[src/rtl/mux8_32_lane_arbiter_if.sv]
// Byte-lane bundle between four requesters and the lane arbiter.
// master: requester side (req/data_in/valid_in); slave: arbiter side.
interface mux8_32_lane_arbiter_if;
  logic [3:0]  req;
  logic [31:0] data_in;
  logic [3:0]  valid_in;
  logic [3:0]  grant;
  logic [7:0]  data_out;
  logic        valid_out;
  logic [1:0]  owner;
  logic        err_abort;
  logic        err_timeout;

  modport master (
    output req, data_in, valid_in,
    input  grant, data_out, valid_out,
    input  owner, err_abort, err_timeout
  );

  modport slave (
    input  req, data_in, valid_in,
    output grant, data_out, valid_out,
    output owner, err_abort, err_timeout
  );
endinterface

[src/rtl/mux8_32_lane_arbiter.sv]
// Round-robin 4-byte burst arbiter for the byte lane of the 8-to-32 packer.
// Ports: clk_4f, reset_L (async low), lane (slave: req/data_in/valid_in in;
// grant/data_out/valid_out/owner/err_abort/err_timeout out).
module mux8_32_lane_arbiter #(
  parameter int unsigned TIMEOUT = 8
) (
  input  logic                   clk_4f,
  input  logic                   reset_L,
  mux8_32_lane_arbiter_if.slave  lane
);

  localparam logic [0:0] IDLE = 1'b0;
  localparam logic [0:0] XFER = 1'b1;

  logic [0:0] state;
  logic [1:0] beat;
  logic [1:0] last;
  logic [1:0] sel;
  logic [7:0] wait_cnt;
  logic [7:0] wait_nxt;
  logic [1:0] pick;
  logic [1:0] idx;
  logic       found;
  logic       sel_vld;
  logic [7:0] sel_byte;

  // First requesting index after the previous owner, wrapping mod 4.
  always_comb begin
    pick  = 2'd0;
    found = 1'b0;
    idx   = 2'd0;
    for (int i = 1; i <= 4; i++) begin
      idx = last + 2'(i);
      if (!found && lane.req[idx]) begin
        pick  = idx;
        found = 1'b1;
      end
    end
  end

  assign sel_vld  = lane.valid_in[sel];
  assign sel_byte = lane.data_in[8*sel +: 8];
  assign wait_nxt = wait_cnt + 8'd1;

  always_ff @(posedge clk_4f or negedge reset_L) begin
    if (!reset_L) begin
      state            <= IDLE;
      beat             <= 2'd0;
      wait_cnt         <= 8'd0;
      last             <= 2'd3;
      sel              <= 2'd0;
      lane.grant       <= 4'd0;
      lane.data_out    <= 8'd0;
      lane.valid_out   <= 1'b0;
      lane.owner       <= 2'd0;
      lane.err_abort   <= 1'b0;
      lane.err_timeout <= 1'b0;
    end else begin
      lane.err_abort   <= 1'b0;
      lane.err_timeout <= 1'b0;
      case (state)
        IDLE: begin
          lane.valid_out <= 1'b0;
          if (found) begin
            lane.grant <= 4'b0001 << pick;
            sel        <= pick;
            beat       <= 2'd0;
            wait_cnt   <= 8'd0;
            state      <= XFER;
          end
        end
        XFER: begin
          if (sel_vld) begin
            lane.data_out  <= sel_byte;
            lane.valid_out <= 1'b1;
            lane.owner     <= sel;
            if (beat == 2'd3) begin
              lane.grant <= 4'd0;
              last       <= sel;
              state      <= IDLE;
            end else begin
              beat <= beat + 2'd1;
            end
          end else begin
            lane.valid_out <= 1'b0;
            if (beat == 2'd0) begin
              wait_cnt <= wait_nxt;
              if (wait_nxt == 8'(TIMEOUT)) begin
                lane.err_timeout <= 1'b1;
                lane.grant       <= 4'd0;
                last             <= sel;
                state            <= IDLE;
              end
            end else begin
              // Partial word is dropped downstream once valid_out falls.
              lane.err_abort <= 1'b1;
              lane.grant     <= 4'd0;
              last           <= sel;
              state          <= IDLE;
            end
          end
        end
        default: state <= IDLE;
      endcase
    end
  end

endmodule

[src/flat_wrapper.sv]
// flat-port wrapper written by rule: the top's interface ports become plain ports
module mux8_32_lane_arbiter_flat 
#(
  parameter int unsigned TIMEOUT = 8
)
  (clk_4f, reset_L, lane_req, lane_data_in, lane_valid_in, lane_grant, lane_data_out, lane_valid_out, lane_owner, lane_err_abort, lane_err_timeout);
  mux8_32_lane_arbiter_if lane_i ();
  input  logic clk_4f;
  input  logic reset_L;
  input wire logic [$bits(lane_i.req)-1:0] lane_req;
  input wire logic [$bits(lane_i.data_in)-1:0] lane_data_in;
  input wire logic [$bits(lane_i.valid_in)-1:0] lane_valid_in;
  output wire logic [$bits(lane_i.grant)-1:0] lane_grant;
  output wire logic [$bits(lane_i.data_out)-1:0] lane_data_out;
  output wire logic [$bits(lane_i.valid_out)-1:0] lane_valid_out;
  output wire logic [$bits(lane_i.owner)-1:0] lane_owner;
  output wire logic [$bits(lane_i.err_abort)-1:0] lane_err_abort;
  output wire logic [$bits(lane_i.err_timeout)-1:0] lane_err_timeout;
  assign lane_i.req = lane_req;
  assign lane_i.data_in = lane_data_in;
  assign lane_i.valid_in = lane_valid_in;
  assign lane_grant = lane_i.grant;
  assign lane_data_out = lane_i.data_out;
  assign lane_valid_out = lane_i.valid_out;
  assign lane_owner = lane_i.owner;
  assign lane_err_abort = lane_i.err_abort;
  assign lane_err_timeout = lane_i.err_timeout;
  mux8_32_lane_arbiter #(.TIMEOUT(TIMEOUT)) u_core (.clk_4f(clk_4f), .reset_L(reset_L), .lane(lane_i));
endmodule
[config.mk]
export PLATFORM = ihp-sg13g2
export DESIGN_NAME = mux8_32_lane_arbiter_flat
export DESIGN_NICKNAME = d
export VERILOG_FILES = /design/src/rtl/mux8_32_lane_arbiter_if.sv /design/src/rtl/mux8_32_lane_arbiter.sv /design/src/flat_wrapper.sv
export SDC_FILE = /design/constraint.sdc
export NUM_CORES = 1
export LEC_CHECK = 0
export ABC_AREA = 1
export ABC_CLOCK_PERIOD_IN_PS = 1200
export BUFFER_PORTS_ARGS = -buffer_cell sg13g2_buf_2
export CAP_MARGIN = 20
export CORE_ASPECT_RATIO = 1.4
export CORE_MARGIN = 18
export CORE_UTILIZATION = 45
export DETAILED_ROUTE_END_ITERATION = 8
export GPL_TIMING_DRIVEN = 1
export MAX_ROUTING_LAYER = Metal4
export PLACE_DENSITY = 0.68
export SYNTH_ARGS = -nofsm -noshare
export SYNTH_HDL_FRONTEND = slang
export SYNTH_SLANG_ARGS = --single-unit
[constraint.sdc]
create_clock -name clk_4f -period 1.2 [get_ports clk_4f]
set_clock_uncertainty 0.05 [all_clocks]
set_input_delay 0.24 -clock clk_4f [delete_from_list [all_inputs] [get_ports clk_4f]]
set_output_delay 0.24 -clock clk_4f [all_outputs]
set_load 0.01 [all_outputs]
==> summary.md <==
| Metric | Value |
|---|---|
| Port Buffers | `58` |
| Final Setup Violations | `0` |
| Post-route ant nets | `0` |
| Top fanout value on the critical path | `8` |
| Post-route setup slack | `0.00258 ns` |
| Startpoint types | `flop` |
| Reg2reg end | `u_core.wait_cnt[3]` |
| DIE WIDTH | `110 microns` |
| Initial Utilization | `46.0%` |
| Iteration-0 DRC Markers | `56` |
| Post-synthesis sequential area ratio | `45.5%` |
| Critical path's slowest cell | `dfrbpq_2` |
| Min-delay worst type | `input port to asynchronous set/reset pin` |
| Syn Nets | `282` |
| CTS buffer count | `9` |
| Largest delay share family, worst path | `simple AND/OR/NAND/NOR gates` |
| Switching Share | `33.9%` |
| Clock latency on the worst-skew pair | `0.22 ns` |
| Pre-CTS WS | `-0.0569 ns` |
| Cells after synthesis | `240` |
| FF+latch count, synth | `32` |
| DRC | `0` |
| Die footprint | `15,300 sq um` |
| Vias in the first global route | `1,775` |
| P per Cell Area | `1170 nW/um^2` |
| Grt ovf | `0` |
| Slew Viols, Final | `0` |
| Clock Tree Buf Depth | `2` |
| RePlAce Congestion | `0.691` |
| Final WL | `6.84 mm` |
| Total track usage | `9.05%` |
| # Max-Cap Violations | `0` |
| Initial antenna violation count | `0` |
| CTS tree | `done` |
| Reg2Reg Depth | `11` |
| Fmax | `0.835 GHz` |
| Commonest non-fill, non-tap cell in the layout | `buf_2` |
| Worst path depth | `11` |
| Worst setup path start | `u_core.last[0]` |
| Final period util | `99.8%` |
| Largest net degree at the start of global routing | `9` |
| CORE AREA | `7500 sq um` |
| Post-synth cell types | `26` |
| DR WL Metal4 | `122 microns` |
| WS Path Type | `flop to flop` |
| Slowest stage delay, CP | `0.26 ns` |
| Maximum VDD drop | `14,300 uV` |
| FF-to-FF setup slack | `0.003 ns` |
| Max-fanout violation count | `0` |
| Filler cells | `444` |
| Critical path, cell by cell | `inv_8 > nor2_2 > nor2_2 > nor2_2 > nor2b_2 > nor2_2 > nor2_2 > inv_2 > nand3_1 > nand2_1 > nor2_2` |
| Seq pwr share | `45.2%` |
| Routed vias | `1,758` |
| Worst path arrival time | `1.25 ns` |
| Reg-to-reg startpoint | `u_core.last[0]` |
| Row cnt | `27` |
| Final hold vios | `0` |
| Vert. Die Dim | `140 microns` |
| Leakage | `0.220 uW` |
| DR top layer | `Metal4` |
| Wire per inst | `20.8 microns` |
| Clock Pin Slew Worst Setup and Hold Paths | `0.04 ns` |
| Status | `finished clean` |
| Tapcells | `0` |
| Clock share of power | `10.4%` |
| Root buffer cell | `buf_4` |
| Internal | `3310 uW` |
| Actual slew at the worst max-slew pin | `0.237 ns` |
| Worst Setup EP | `u_core.wait_cnt[3]` |
| Mapped Area | `3450 sq um` |
| CP bufs+invs | `2` |
| Net count, final | `373` |
| Min cycle time layout | `1.20 ns` |
| Area growth syn-to-layout | `23.7%` |
| First-pass GRT wire length | `10.8 mm` |
| Post-route setup TNS | `0 ns` |
| H-tree depth | `3` |
| Unrepaired setup endpoints after global routing | `yes` |
| Comb pwr share | `44.4%` |
| Fin util | `56.9%` |
| CP endpoint kind | `flop` |
| I/O pin total | `59` |
| CTS sink count | `32` |
| Metal3 routed WL | `2.77 mm` |
| Router iterations before antenna repair | `4` |
| Critical path required time | `1.25 ns` |
| Hold bufs inserted after CTS | `0` |
| Avg Inst Size Synth | `14.4 sq um` |
| WL Metal2 | `3.94 mm` |
| Synth warn | `1` |
| HPWL after DPL | `5.53 mm` |
| Vias per cell | `5.34` |
| Net load switching power | `1690 uW` |
| Most frequent cells in the layout | `62 x buf_2, 41 x nand2_1, 33 x o21ai_1` |
| Layout cell share with drive strength beyond 1 | `33.4%` |
| Cell repeated most along the worst path | `nor2_2` |
| N_diodes | `0` |
| Worst slew margin | `90.6%` |
power groups by stage:
stage | Clock [uW] | Sequential [uW] | Combinational, uW
2_1_floorplan | 0 | 2250 | 1520
3_3_place_gp | 0 | 2260 | 2100
3_5_place_dp | 0 | 2270 | 2110
4_1_cts | 535 | 2260 | 2120
5_1_grt | 585 | 2300 | 2490
6_report | 520 | 2260 | 2220
cell type report:
| type | count | area [sq um] | share of cell area [%] |
|---|---|---|---|
| Inverter | 28 | 174 | 4.09 |
| Multi-Input combinational cell | 173 | 1640 | 38.4 |
| Timing Repair Buffer | 87 | 751 | 17.6 |
| Clock buffer | 9 | 131 | 3.06 |
| Sequential cell | 32 | 1570 | 36.9 |
per-stage QoR:
stage          power, uW  hold WS (ns)  area, sq um  instances
2_1_floorplan       3770         0.222         3450        240
4_1_cts             4920         0.216         4190        326
6_report            5000         0.221         4260        329
3_3_place_gp        4360         0.233         4060        317
5_1_grt             5370         0.200         4260        329
3_5_place_dp        4380         0.237         4060        317
metal layers:
layer | track usage [%] | vias to the layer above
Metal4 | 0 | 0
Metal2 | 17.9 | 757
Metal1 | - | 977
Metal5 | - | -
Metal3 | 9.17 | 24
registers in the layout, indices dropped and copies added, names as in the netlist:
signal and cells:
u_core.lane.data_out 8, u_core.wait_cnt 8, u_core.lane.grant 4, u_core.beat 2
u_core.lane.owner 2, u_core.last 2, u_core.sel 2, u_core.lane.err_abort 1
u_core.lane.err_timeout 1, u_core.lane.valid_out 1, u_core.state 1
cells in the mapped netlist, drive strengths merged:
master / number / area (sq um)
nand4: 1 / 10.9
nand2: 48 / 363
xor2: 1 / 14.5
o21ai: 33 / 299
buf: 7 / 107
nand3: 8 / 72.6
xnor2: 1 / 14.5
dfrbpq: 32 / 1570
nor2: 38 / 337
nor3: 5 / 45.4
nand2b: 4 / 36.3
a21oi: 19 / 172
and3: 1 / 12.7
nand3b: 1 / 12.7
nor2b: 4 / 43.5
mux2: 9 / 163
inv: 28 / 174
kinds of logic (layout without fill, tap and decap cells):
group,count (synthesis),in the layout,share of synthesized area (%)
flops,32,32,45.5
mux,9,9,4.74
xor+xnor,2,2,0.842
buf+inv,35,124,8.16
compound gates,52,52,13.7
simple gates,110,110,27.1
worst min-delay path by stage:
stage | start | endpoint | cells past startpoint
6_report | reset_L | u_core.lane.data_out[5] | 1
5_1_grt | reset_L | u_core.lane.data_out[5] | 1
4_1_cts | reset_L | u_core.lane.data_out[5] | 1
3_5_place_dp | u_core.lane.grant[2] | u_core.lane.grant[2] | 2
3_3_place_gp | u_core.lane.grant[3] | u_core.lane.grant[3] | 2
2_1_floorplan | u_core.wait_cnt[6] | u_core.wait_cnt[6] | 2
timing repair:
| action | CTS | global route |
|---|---|---|
| pin swaps | 0 | 7 |
| setup endpoints to repair | 13 | 24 |
| resized for setup | 1 | 13 |
| setup buffers | 0 | 3 |
worst reg2reg max path: stages (launching register included):
cell      delay, ns
dfrbpq_2       0.26
inv_8          0.05
nor2_2         0.07
nor2_2         0.05
nor2_2         0.06
nor2b_2        0.13
nor2_2         0.07
nor2_2         0.13
inv_2          0.06
nand3_1        0.05
nand2_1        0.06
nor2_2         0.05
No activity file was read; power rests on OpenSTA's default activity.
